## src/rtl/uart_pkg.sv

```systemverilog
// Shared constants for the UART transmitter peripheral: register offsets,
// FSM state encoding and STATUS bit positions.
package uart_pkg;

    localparam logic [1:0] REG_CTRL   = 2'd0;
    localparam logic [1:0] REG_DIV    = 2'd1;
    localparam logic [1:0] REG_TXDATA = 2'd2;
    localparam logic [1:0] REG_STATUS = 2'd3;

    localparam logic [1:0] ST_IDLE  = 2'd0;
    localparam logic [1:0] ST_START = 2'd1;
    localparam logic [1:0] ST_DATA  = 2'd2;
    localparam logic [1:0] ST_STOP  = 2'd3;

    localparam int STAT_BUSY    = 0;
    localparam int STAT_FULL    = 1;
    localparam int STAT_EMPTY   = 2;
    localparam int STAT_OVF     = 3;
    localparam int STAT_CNT_LSB = 4;
    localparam int STAT_CNT_MSB = 8;

    // A programmed divisor of zero still gives one clock per bit.
    function automatic logic [15:0] eff_div(input logic [15:0] div);
        return (div == 16'd0) ? 16'd1 : div;
    endfunction

endpackage

```

## src/rtl/uart_tx_fifo.sv

```systemverilog
// Synchronous byte FIFO with occupancy count. A pop on a full FIFO frees the
// slot that a same-cycle push then fills.
module uart_tx_fifo #(
    parameter int DEPTH = 4
) (
    input  logic                     clk_i,
    input  logic                     rst_ni,
    input  logic                     push_i,
    input  logic                     pop_i,
    input  logic [7:0]               wdata_i,
    output logic [7:0]               rdata_o,
    output logic                     full_o,
    output logic                     empty_o,
    output logic [$clog2(DEPTH):0]   count_o
);

    localparam int AW = $clog2(DEPTH);

    logic [7:0]    mem_q [DEPTH];
    logic [AW-1:0] wr_ptr_q, rd_ptr_q;
    logic [AW:0]   count_q;
    logic          do_push, do_pop;

    assign empty_o = (count_q == '0);
    assign full_o  = (count_q == (AW+1)'(DEPTH));
    assign count_o = count_q;
    assign rdata_o = mem_q[rd_ptr_q];

    assign do_pop  = pop_i & ~empty_o;
    assign do_push = push_i & (~full_o | do_pop);

    always_ff @(posedge clk_i or negedge rst_ni) begin
        if (!rst_ni) begin
            wr_ptr_q <= '0;
            rd_ptr_q <= '0;
            count_q  <= '0;
        end else begin
            if (do_push) wr_ptr_q <= wr_ptr_q + AW'(1);
            if (do_pop)  rd_ptr_q <= rd_ptr_q + AW'(1);
            case ({do_push, do_pop})
                2'b10:   count_q <= count_q + (AW+1)'(1);
                2'b01:   count_q <= count_q - (AW+1)'(1);
                default: count_q <= count_q;
            endcase
        end
    end

    always_ff @(posedge clk_i) begin
        if (do_push) mem_q[wr_ptr_q] <= wdata_i;
    end

endmodule

```

## src/rtl/uart_tx_periph.sv

```systemverilog
// Memory-mapped 8N1 UART transmitter: register file, TX FIFO, frame FSM with
// per-frame latched baud divisor, and a level drain interrupt.
module uart_tx_periph
    import uart_pkg::*;
#(
    parameter int          FIFO_DEPTH = 4,
    parameter logic [15:0] DIV_RESET  = 16'd16
) (
    input  logic        clk,
    input  logic        reset,
    input  logic [29:0] Addr,
    input  logic        WE,
    input  logic [31:0] Din,
    output logic [31:0] Dout,
    output logic        IRQ,
    output logic        txd
);

    localparam int CW = $clog2(FIFO_DEPTH) + 1;

    logic        en_q, ie_q, ovf_q, ovf_d, irq_q, irq_d, txd_q, txd_d;
    logic [15:0] div_q;
    logic [1:0]  state_q, state_d;
    logic [15:0] baud_q, baud_d, frame_div_q, frame_div_d;
    logic [2:0]  bit_cnt_q, bit_cnt_d;
    logic [7:0]  shift_q, shift_d;

    logic [1:0]    reg_sel;
    logic          wr_ctrl, wr_div, wr_txdata, wr_status;
    logic          fifo_full, fifo_empty, launch, baud_zero;
    logic [7:0]    fifo_rdata;
    logic [CW-1:0] fifo_count;
    logic          unused_bits;

    assign reg_sel   = Addr[1:0];
    assign wr_ctrl   = WE & (reg_sel == REG_CTRL);
    assign wr_div    = WE & (reg_sel == REG_DIV);
    assign wr_txdata = WE & (reg_sel == REG_TXDATA);
    assign wr_status = WE & (reg_sel == REG_STATUS);
    assign unused_bits = ^{Addr[29:2], Din[31:16]};

    assign baud_zero = (baud_q == 16'd0);
    // A new frame starts from IDLE, or straight out of the last STOP cycle.
    assign launch = en_q & ~fifo_empty &
                    ((state_q == ST_IDLE) | ((state_q == ST_STOP) & baud_zero));

    uart_tx_fifo #(.DEPTH(FIFO_DEPTH)) u_fifo (
        .clk_i   (clk),
        .rst_ni  (reset),
        .push_i  (wr_txdata),
        .pop_i   (launch),
        .wdata_i (Din[7:0]),
        .rdata_o (fifo_rdata),
        .full_o  (fifo_full),
        .empty_o (fifo_empty),
        .count_o (fifo_count)
    );

    always_comb begin
        state_d     = state_q;
        baud_d      = baud_q;
        bit_cnt_d   = bit_cnt_q;
        shift_d     = shift_q;
        txd_d       = txd_q;
        frame_div_d = frame_div_q;
        if (launch) begin
            state_d     = ST_START;
            shift_d     = fifo_rdata;
            frame_div_d = eff_div(div_q);
            baud_d      = eff_div(div_q) - 16'd1;
            bit_cnt_d   = 3'd0;
            txd_d       = 1'b0;
        end else begin
            case (state_q)
                ST_START: begin
                    if (baud_zero) begin
                        state_d   = ST_DATA;
                        baud_d    = frame_div_q - 16'd1;
                        bit_cnt_d = 3'd0;
                        txd_d     = shift_q[0];
                    end else begin
                        baud_d = baud_q - 16'd1;
                    end
                end
                ST_DATA: begin
                    if (baud_zero) begin
                        baud_d = frame_div_q - 16'd1;
                        if (bit_cnt_q == 3'd7) begin
                            state_d = ST_STOP;
                            txd_d   = 1'b1;
                        end else begin
                            shift_d   = {1'b0, shift_q[7:1]};
                            txd_d     = shift_q[1];
                            bit_cnt_d = bit_cnt_q + 3'd1;
                        end
                    end else begin
                        baud_d = baud_q - 16'd1;
                    end
                end
                ST_STOP: begin
                    if (baud_zero) state_d = ST_IDLE;
                    else           baud_d  = baud_q - 16'd1;
                end
                default: ;
            endcase
        end
    end

    always_comb begin
        irq_d = ie_q & en_q & fifo_empty & (state_q == ST_IDLE);
        ovf_d = ovf_q;
        if (wr_status)
            ovf_d = 1'b0;
        else if (wr_txdata & fifo_full & ~launch)
            ovf_d = 1'b1;
    end

    always_ff @(posedge clk or negedge reset) begin
        if (!reset) begin
            en_q        <= 1'b0;
            ie_q        <= 1'b0;
            div_q       <= DIV_RESET;
            ovf_q       <= 1'b0;
            irq_q       <= 1'b0;
            txd_q       <= 1'b1;
            state_q     <= ST_IDLE;
            baud_q      <= 16'd0;
            bit_cnt_q   <= 3'd0;
            shift_q     <= 8'd0;
            frame_div_q <= 16'd1;
        end else begin
            if (wr_ctrl) begin
                en_q <= Din[0];
                ie_q <= Din[1];
            end
            if (wr_div) div_q <= Din[15:0];
            ovf_q       <= ovf_d;
            irq_q       <= irq_d;
            txd_q       <= txd_d;
            state_q     <= state_d;
            baud_q      <= baud_d;
            bit_cnt_q   <= bit_cnt_d;
            shift_q     <= shift_d;
            frame_div_q <= frame_div_d;
        end
    end

    always_comb begin
        Dout = 32'd0;
        case (reg_sel)
            REG_CTRL: Dout[1:0]  = {ie_q, en_q};
            REG_DIV:  Dout[15:0] = div_q;
            REG_STATUS: begin
                Dout[STAT_BUSY]                  = (state_q != ST_IDLE);
                Dout[STAT_FULL]                  = fifo_full;
                Dout[STAT_EMPTY]                 = fifo_empty;
                Dout[STAT_OVF]                   = ovf_q;
                Dout[STAT_CNT_MSB:STAT_CNT_LSB]  = 5'(fifo_count);
            end
            default: ;
        endcase
    end

    assign IRQ = irq_q;
    assign txd = txd_q;

endmodule

```

## config.mk

```make
export PLATFORM = ihp-sg13g2
export DESIGN_NAME = uart_tx_periph
export DESIGN_NICKNAME = d
export VERILOG_FILES = /design/src/rtl/uart_pkg.sv /design/src/rtl/uart_tx_fifo.sv /design/src/rtl/uart_tx_periph.sv
export SDC_FILE = /design/constraint.sdc
export NUM_CORES = 1
export LEC_CHECK = 0
export BUFFER_PORTS_ARGS = -buffer_cell sg13g2_buf_2
export CAP_MARGIN = 10
export CORE_MARGIN = 22
export CORE_UTILIZATION = 55
export DETAILED_ROUTE_END_ITERATION = 10
export PLACE_DENSITY_LB_ADDON = 0.12
export SLEW_MARGIN = 20
export SYNTH_ARGS = -nofsm -noshare
export SYNTH_HDL_FRONTEND = slang
export SYNTH_SLANG_ARGS = --single-unit
```

## constraint.sdc

```tcl
create_clock -name clk -period 1.8 [get_ports clk]
set_input_delay 0.09 -clock clk [delete_from_list [all_inputs] [get_ports clk]]
set_output_delay 0.09 -clock clk [all_outputs]
set_load 0.03 [all_outputs]
```

==> flow_metrics.py, run 1 <==
metrics = {
    "outcome": {
        "status": "finished with violations",
        "violations": "fanout limit",
    },
    "sta": {
        "fin_tns_setup_ns": 0,
        "clock_skew_ns": 0.00470,
        "setup_violations": 0,
        "fin_crit_ns": 1.65,
        "maxSlewViolCount": 0,
        "worstMarginPinSlew_ns": 0.417,
        "rsz0062_at_grt": "false",
        "drv_fanout": 1,
        "period_share_pct": 91.9,
        "fmax_mhz": 605,
        "worst_slack_ns": 0.146,
        "slew_headroom_pct": 83.4,
        "hold_viol_final": 0,
    },
    "floorplanning": {
        "coreArea_um2": 19000,
        "ioPinCount": 99,
        "die-area_um2": 33900,
        "die_w_um": 184,
        "taps": 0,
        "placementRows": 36,
        "die_y_um": 184,
        "start_util_pct": 56.8,
    },
    "pwr": {
        "p_total_uw": 9100,
        "seqPwrFrac_pct": 55.2,
        "power.switching_uw": 2220,
        "ir_drop_mv": 8.12,
        "power.density_nw_per_um2": 741,
        "clockPowerShare_pct": 22.3,
        "combPwrFrac_pct": 22.4,
        "switching_share_pct": 24.4,
        "p_leak_uw": 0.499,
        "internal-power_uw": 6890,
    },
    "route": {
        "vias_per_cell": 6.37,
        "ant_nets": 0,
        "drtIter0Drc": 296,
        "drc": 0,
        "drtPass1Iterations": 4,
        "wl_per_cell_um": 27.5,
        "num_vias": 4547,
        "detail_route.wirelength_um": 19600,
    },
    "clocking": {
        "htree_num_levels": 4,
        "cts_max_path_buffers": 2,
        "cts_tree": "done",
        "clk_pin_slew_ns": 0.03,
        "clk_latency_ns": 0.30,
        "cts_buffers": 17,
        "cts.sinks": 105,
        "clock-root-buffer": "buf_8",
    },
    "placement": {
        "place_inst": 679,
        "place_hpwl_um": 15100,
        "globalplace.congestion": 0.478,
        "port_buffers": 38,
        "pre_cts_slack_ns": 0.147,
    },
    "finish": {
        "num_antenna_cells": 0,
        "layout_commonest_cell": "dfrbpq_1",
        "utilization_pct": 64.7,
        "fin_nets": 774,
        "drive_above_1_share_pct": 10.5,
        "fin_cells": 714,
        "syn_to_final_growth_pct": 13.8,
        "layout_common_cells": "105 x dfrbpq_1, 76 x mux2_1, 52 x buf_1",
    },
    "grt": {
        "grt_pass1_vias": 4643,
        "grt_pass1_wl_um": 31100,
        "grt_max_degree": 17,
        "antenna_found_initial": 0,
        "grt-ovfl-total": 0,
        "grtUsageTotal_pct": 7.96,
    },
    "worst_setup_path": {
        "path_class": "register to register",
        "max_stage_delay_ns": 0.29,
        "crit_slowest_cell": "o21ai_1",
        "endpoint_kind": "register",
        "cp.arrival_ns": 1.82,
        "required_ns": 1.96,
        "cp_max_fo": 8,
        "worst_setup_path_start_kind": "register",
        "worstPathCellList": "nor4_2, nand3_1, o21ai_1, buf_2, buf_8, nand2_1, xnor2_1",
    },
    "logic_synthesis": {
        "syn_area_um2": 10800,
        "yosys_warnings": 1,
        "ys.flop_type": "dfrbpq_1",
        "ys_seq_area_share_pct": 47.6,
        "synth_cell_type_count": 34,
        "netlist_instances": 603,
        "ys_ff_latch": 105,
        "avgSynthCellArea_um2": 17.9,
    },
    "run": {
        "cap_violations": 0,
    },
    "worst_hold_path": {
        "hp-class": "primary input to register",
    },
}
## layer usage
layer	up-vias	wire length [um]	part of all wire [%]	GRT usage, %
Metal1	2354	-	-	-
Metal2	2100	11000	56	21.6
Metal3	93	7990	41	11.3
Metal4	0	659	3.4	0.133
Metal5	-	0	0	0
## synth_stat cells (12+ instances only)
library cell  number  area [um2]
xnor2_1           16         232
nor3_1            17         154
and2_1            26         236
buf_1             47         341
dfrbpq_1         105        5140
o21ai_1           47         426
nand3_1           27         245
inv_1             18        98.0
mux2_1            76        1380
a21oi_1           26         236
nand2_1           47         341
nor2_1            25         181
nand4_1           12         131
## worst max-delay path, delay by kind of cell (launching register included)
kind / cells / cell delay, ns
AOI/OAI and AO/OA: 1 / 0.29
xor gates and xnor gates: 1 / 0.11
buffers and inverters: 2 / 0.33
and+or+nand+nor: 3 / 0.56
DFF: 1 / 0.22
## through the flow
| stage | hold slack (ns) | instance area [um2] |
|---|---|---|
| finish | 0.0196 | 12300 |
| detailed placement | 0.265 | 11300 |
| floorplan | 0.172 | 11100 |
| global route | 0.000509 | 12300 |
| CTS | 0.00862 | 12300 |
| global placement | 0.257 | 11300 |
## worst paths after layout
path | from | to | slack [ns] | depth (start not counted)
hold / removal | Din[3] | div_q[3] | 0.02 | 2
setup reg to reg | baud_q[8] | u_fifo.rd_ptr_q[1] | 0.15 | 7
max in group asynchronous | reset | baud_q[7] | 0.89 | 4
hold reg to reg | ovf_q | ovf_q | 0.29 | 2
setup / recovery | baud_q[8] | u_fifo.rd_ptr_q[1] | 0.15 | 7
min in group asynchronous | reset | div_q[8] | 0.35 | 2
## power by group through the flow
| stage | combinational, uW | clock (uW) | sequential [uW] |
|---|---|---|---|
| finish | 2040 | 2030 | 5030 |
| global route | 2250 | 2140 | 5120 |
| CTS | 2040 | 2060 | 5030 |
| detailed placement | 2000 | 0 | 5050 |
| global placement | 1960 | 0 | 5020 |
| floorplan | 1850 | 0 | 4760 |
## flip-flops by register name, indices dropped and copies added (netlist names), 2 cells and up
register / flops
div_q: 16
frame_div_q: 16
state_q: 2
u_fifo.count_o: 3
baud_q: 16
u_fifo.rd_ptr_q: 2
u_fifo.mem_q: 32
u_fifo.wr_ptr_q: 2
shift_q: 8
bit_cnt_q: 3
## final cells by class
type	count	area, um2
multi-input cells	409	4900
fillers	941	6720
repair buffers	110	1010
inverters	18	98.0
tie cells	48	348
flip-flops and latches	105	5140
clock inverters	7	38.1
clock buffers	17	749
## logic make-up after synthesis
kind of cell / Yosys count / share of synthesized area (%)
muxes: 84 / 15.6
xor gates and xnor gates: 27 / 3.63
DFF: 105 / 47.6
other: 2 / 0.134
and+or+nand+nor: 206 / 17.8
buffers and inverters: 87 / 6.99
AOI/OAI and AO/OA: 92 / 8.24
## what timing repair did
| action | 4_1_cts | 5_1_grt |
|---|---|---|
| endpoints found under the hold margin | 12 | 0 |
| setup buffers | 0 | 0 |
| setup endpoints to repair | 0 | 18 |
| hold buffers | 11 | 0 |
| resized for setup | 0 | 2 |
Note: power is estimated with default switching activity, not from simulation.
==> inputs of run 2 (changes only) <==
--- a/config.mk
+++ b/config.mk
@@ -11,6 +11,7 @@
 export CORE_UTILIZATION = 55
 export DETAILED_ROUTE_END_ITERATION = 10
 export PLACE_DENSITY_LB_ADDON = 0.12
+export SETUP_SLACK_MARGIN = 0.3
 export SLEW_MARGIN = 20
 export SYNTH_ARGS = -nofsm -noshare
 export SYNTH_HDL_FRONTEND = slang
==> run 2 against run 1 <==
Effect of this change:
- register-to-register slack better by 0.19 ns
- first-iteration DRC count increased by 5.7%
- largest power group unchanged
- the run still ends with fanout limit unresolved
- final area increased by 3.4%
- critical endpoint is now u_fifo.mem_q[1][4]
- largest cell class unchanged
==> flow_metrics.py, run 2 (synthesized netlist as in run 1, its figures left out) <==
metrics = {
    "outcome": {
        "status": "finished with violations",
        "violations": "fanout limit",
    },
    "route": {
        "ant_nets": 0,
        "num_vias": 4662,
        "drtPass1Iterations": 4,
        "wl_per_cell_um": 27.1,
        "wl_metal3_um": 8170,
        "metal2_length_um": 11300,
        "vias_per_cell": 6.26,
        "drc": 0,
        "detail_route.wirelength_um": 20200,
        "drtIter0Drc": 313,
        "route.metal4.wl_um": 692,
    },
    "worst_setup_path": {
        "cp_max_fo": 8,
        "crit_family": "simple AND/OR/NAND/NOR gates",
        "path_class": "register to register",
        "crit_slowest_cell": "dfrbpq_2",
        "required_ns": 1.97,
        "worstPathCellList": "nor4_2, and3_2, a221oi_1, buf_8, nor2_2, nand3_1, buf_8, mux2_1",
        "worst_setup_path_start_kind": "register",
        "endpoint_kind": "register",
        "path_common_cell": "buf_8",
        "max_stage_delay_ns": 0.21,
        "cp.arrival_ns": 1.64,
        "cp_num_buf_inv": 2,
    },
    "finish": {
        "multi_input_area_um2": 4960,
        "largest_reg_flops": 32,
        "stdcell_area_um2": 12700,
        "seqCellArea_um2": 5160,
        "layout_commonest_cell": "dfrbpq_1",
        "syn_to_final_growth_pct": 17.6,
        "num_antenna_cells": 0,
        "drive_above_1_share_pct": 14.9,
        "layout_common_cells": "95 x dfrbpq_1, 76 x mux2_1, 68 x buf_1",
        "num-fill-cells": 921,
        "top_register": "u_fifo.mem_q",
        "fin_nets": 805,
    },
    "run": {
        "cap_violations": 0,
    },
    "floorplanning": {
        "taps": 0,
        "ioPinCount": 99,
        "die_y_um": 184,
        "die_w_um": 184,
        "coreArea_um2": 19000,
        "die-area_um2": 33900,
        "start_util_pct": 56.8,
        "placementRows": 36,
    },
    "sta": {
        "rsz0062_at_grt": "true",
        "slew_headroom_pct": 85.5,
        "drv_fanout": 1,
        "period_share_pct": 81.3,
        "setup_violations": 0,
        "fin_crit_ns": 1.46,
        "worstMarginPinSlew_ns": 0.364,
        "clock_skew_ns": 0.00446,
        "fin_tns_setup_ns": 0,
        "maxSlewViolCount": 0,
        "hold_viol_final": 0,
        "fmax_mhz": 683,
    },
    "clocking": {
        "cts.sinks": 105,
        "cts_max_path_buffers": 2,
        "clk_pin_slew_ns": 0.03,
        "clk_latency_ns": 0.30,
        "htree_num_levels": 4,
        "cts_buffers": 17,
        "clock-root-buffer": "buf_8",
        "cts_tree": "done",
    },
    "pwr": {
        "p_leak_uw": 0.480,
        "power.density_nw_per_um2": 726,
        "p_total_uw": 9220,
        "ir_drop_mv": 7.55,
    },
    "grt": {
        "grt-ovfl-total": 0,
        "grt_pass1_vias": 4684,
        "antenna_found_initial": 0,
        "grt_max_degree": 17,
        "grtUsageTotal_pct": 8.01,
        "grt_pass1_wl_um": 31400,
    },
    "placement": {
        "globalplace.congestion": 0.478,
        "placed_area_um2": 11300,
        "place_hpwl_um": 15100,
        "port_buffers": 38,
    },
    "worst_hold_path": {
        "hp-class": "primary input to register",
    },
}
run 2: changes by cell type in the layout (fill, tap and decap cells not counted), moves of 3 or more:
cell,change
buf_1,+16
dfrbpq_1,-10
dfrbpq_2,+10
buf_2,+6
buf_4,+5
buf_8,+4
nor3_1,-3
nor3_2,+3
run 2: layer usage:
layer	share of wire, %	GRT usage (%)
Metal2	56	21.8
Metal3	40	11.3
Metal4	3.4	0.133
Metal5	0.020	0
run 2: metrics by stage:
step	hold slack [ns]	utilization [%]	instances	setup WS [ns]
6_report	0.0214	66.8	745	0.337
5_1_grt	0.000449	66.8	745	0.231
4_1_cts	0.00862	65.3	725	0.303
3_5_place_dp	0.265	59.5	679	0.147
3_3_place_gp	0.257	59.5	679	0.181
2_1_floorplan	0.172	-	649	0.392
run 2: cell type report:
type	count	share of cell area [%]
Multi-Input combinational cell	409	39.0
Inverter	18	0.771
Clock inverter	7	0.300
Tie cell	48	2.74
Timing Repair Buffer	141	10.6
Sequential cell	105	40.6
Clock buffer	17	5.90
run 2: worst register-to-register path, stage delays in order (launching register included):
cell and delay [ns]:
dfrbpq_2 0.21, nor4_2 0.21, and3_2 0.21, a221oi_1 0.10, buf_8 0.12, nor2_2 0.09, nand3_1 0.14, buf_8 0.13
mux2_1 0.14
run 2: timing repair:
action | in CTS | in global routing
endpoints found under the setup margin | 69 | 76
pin swaps | 10 | 16
hold buffers | 11 | 0
cloned | 0 | 0
hold endpoints to repair | 12 | 0
resized for setup | 7 | 30
setup buffers | 11 | 20
run 2: path summary, 6_finish.rpt:
check / from / end / slack [ns] / cells after the start
max in group asynchronous: reset / baud_q[7] / 0.88 / 4
hold reg to reg: ovf_q / ovf_q / 0.29 / 2
setup / recovery: baud_q[12] / u_fifo.mem_q[1][4] / 0.34 / 8
setup reg to reg: baud_q[12] / u_fifo.mem_q[1][4] / 0.34 / 8
min in group asynchronous: reset / div_q[8] / 0.36 / 2
hold / removal: Din[7] / div_q[7] / 0.02 / 2
run 2: where the power goes:
part | switching (uW) | total [uW] | internal, uW
registers | 584 | 5050 | 4470
clock network | 687 | 2030 | 1340
logic | 984 | 2150 | 1160
total | 2250 | 9220 | 6970
==> inputs of run 3 (changes only) <==
==> constraint.sdc (replaced) <==
create_clock -name clk -period 1.45 [get_ports clk]
set_input_delay 0.0725 -clock clk [delete_from_list [all_inputs] [get_ports clk]]
set_output_delay 0.0725 -clock clk [all_outputs]
set_load 0.03 [all_outputs]
==> run 3 against run 2 <==
Effect of this change:
- the run still ends with fanout limit unresolved
- core utilization up 5.8 points
- final area up 8.7%
- combinational power up 60%
- critical path depth down 1
- global-route usage up 0.42 points
==> flow_metrics.py, run 3 (synthesized netlist as in run 1, its figures left out) <==
metrics = {
    "worst_hold_path": {
        "hp-class": "primary input to register",
    },
    "route": {
        "drtPass1Iterations": 5,
        "wl_per_cell_um": 26.1,
        "drc": 0,
        "num_vias": 4892,
        "detail_route.wirelength_um": 21200,
        "drtIter0Drc": 320,
        "vias_per_cell": 6.00,
        "ant_nets": 0,
    },
    "floorplanning": {
        "placementRows": 36,
        "coreArea_um2": 19000,
        "die_w_um": 184,
        "die-area_um2": 33900,
        "start_util_pct": 56.8,
        "taps": 0,
        "ioPinCount": 99,
        "die_y_um": 184,
    },
    "sta": {
        "fmax_mhz": 698,
        "maxSlewViolCount": 0,
        "fin_crit_ns": 1.43,
        "slew_headroom_pct": 87.0,
        "drv_fanout": 1,
        "setup_violations": 0,
        "worst_slack_ns": 0.0171,
        "clock_skew_ns": 0.0110,
        "worstMarginPinSlew_ns": 0.327,
        "rsz0062_at_grt": "true",
        "hold_viol_final": 0,
        "period_share_pct": 98.8,
        "fin_tns_setup_ns": 0,
    },
    "worst_setup_path": {
        "crit_slowest_cell": "and4_1",
        "required_ns": 1.63,
        "path_class": "register to register",
        "cp_max_fo": 8,
        "worst_setup_path_start_kind": "register",
        "worstPathCellList": "nor4_2, and4_1, a221oi_1, buf_8, nor4_2, buf_8, mux2_1",
        "cp.arrival_ns": 1.62,
        "max_stage_delay_ns": 0.21,
        "endpoint_kind": "register",
    },
    "finish": {
        "layout_common_cells": "102 x dfrbpq_1, 99 x buf_1, 76 x mux2_1",
        "fin_nets": 875,
        "layout_commonest_cell": "dfrbpq_1",
        "largest_reg_flops": 32,
        "top_register": "u_fifo.mem_q",
        "drive_above_1_share_pct": 20.4,
        "syn_to_final_growth_pct": 27.9,
        "num_antenna_cells": 0,
    },
    "grt": {
        "grt_pass1_wl_um": 32800,
        "grt-ovfl-total": 0,
        "grt_pass1_vias": 5072,
        "grt_max_degree": 17,
        "antenna_found_initial": 0,
        "grtUsageTotal_pct": 8.43,
    },
    "clocking": {
        "htree_num_levels": 4,
        "clk_pin_slew_ns": 0.03,
        "cts_buffers": 17,
        "clock-root-buffer": "buf_8",
        "cts_tree": "done",
        "cts.sinks": 105,
        "clk_latency_ns": 0.30,
        "cts_max_path_buffers": 2,
    },
    "pwr": {
        "power.density_nw_per_um2": 874,
        "p_leak_uw": 0.439,
        "ir_drop_mv": 12.7,
    },
    "placement": {
        "place_hpwl_um": 15600,
        "globalplace.congestion": 0.534,
        "pre_cts_slack_ns": -0.0767,
        "port_buffers": 38,
    },
    "run": {
        "cap_violations": 0,
    },
    "outcome": {
        "violations": "fanout limit",
        "status": "finished with violations",
    },
}
run 3: worst paths after layout:
path                                 endpoint  depth (start not counted)      start  slack (ns)
min in group asynchronous     frame_div_q[13]                          1      reset        0.02
hold reg to reg                         ovf_q                          2      ovf_q        0.28
max in group asynchronous  u_fifo.rd_ptr_q[1]                          3      reset        0.96
hold / removal             u_fifo.mem_q[2][6]                          2     Din[6]        0.01
setup / recovery           u_fifo.mem_q[2][7]                          7  baud_q[2]        0.02
setup reg to reg           u_fifo.mem_q[2][7]                          7  baud_q[2]        0.02
run 3: where the power goes:
part           internal, uW  switching, uW
clock network          1670            853
logic                  1860           1580
registers              5520            593
run 3: metal layers:
| layer | wire length (um) | GRT usage, % |
|---|---|---|
| Metal5 | 7 | 0 |
| Metal4 | 776 | 0.0133 |
| Metal3 | 9750 | 14.4 |
| Metal2 | 10700 | 19.9 |
run 3: metrics by stage:
stage | instances | utilization, % | power, uW | area [um2] | hold WS, ns
2_1_floorplan | 649 | - | 8280 | 11300 | 0.155
3_3_place_gp | 736 | 62.3 | 8950 | 11800 | 0.250
3_5_place_dp | 736 | 62.3 | 9040 | 11800 | 0.257
4_1_cts | 799 | 70.4 | 11800 | 13400 | 0.00248
5_1_grt | 815 | 72.7 | 12600 | 13800 | 0.00144
6_report | 815 | 72.7 | 12100 | 13800 | 0.0130
run 3: final cells by class:
cell class                      count  area, um2
Multi-Input combinational cell    409       5090
Inverter                           18        112
Fill cell                         811       5190
Clock inverter                      7       38.1
Sequential cell                   105       5150
Tie cell                           48        348
Clock buffer                       17        749
Timing Repair Buffer              211       2330
run 3: critical path: cells and delay by family (launching register included):
family          cells  cell delay (ns)
simple gates        3             0.58
compound gates      1             0.11
buf+inv             2             0.27
flops               1             0.20
mux                 1             0.17
run 3: what timing repair did:
| item | CTS | global route |
|---|---|---|
| hold buffers | 16 | 1 |
| resized for setup | 55 | 50 |
| endpoints found under the hold margin | 35 | 1 |
| pin swaps | 17 | 25 |
| setup endpoints to repair | 87 | 90 |
| setup buffers | 23 | 15 |
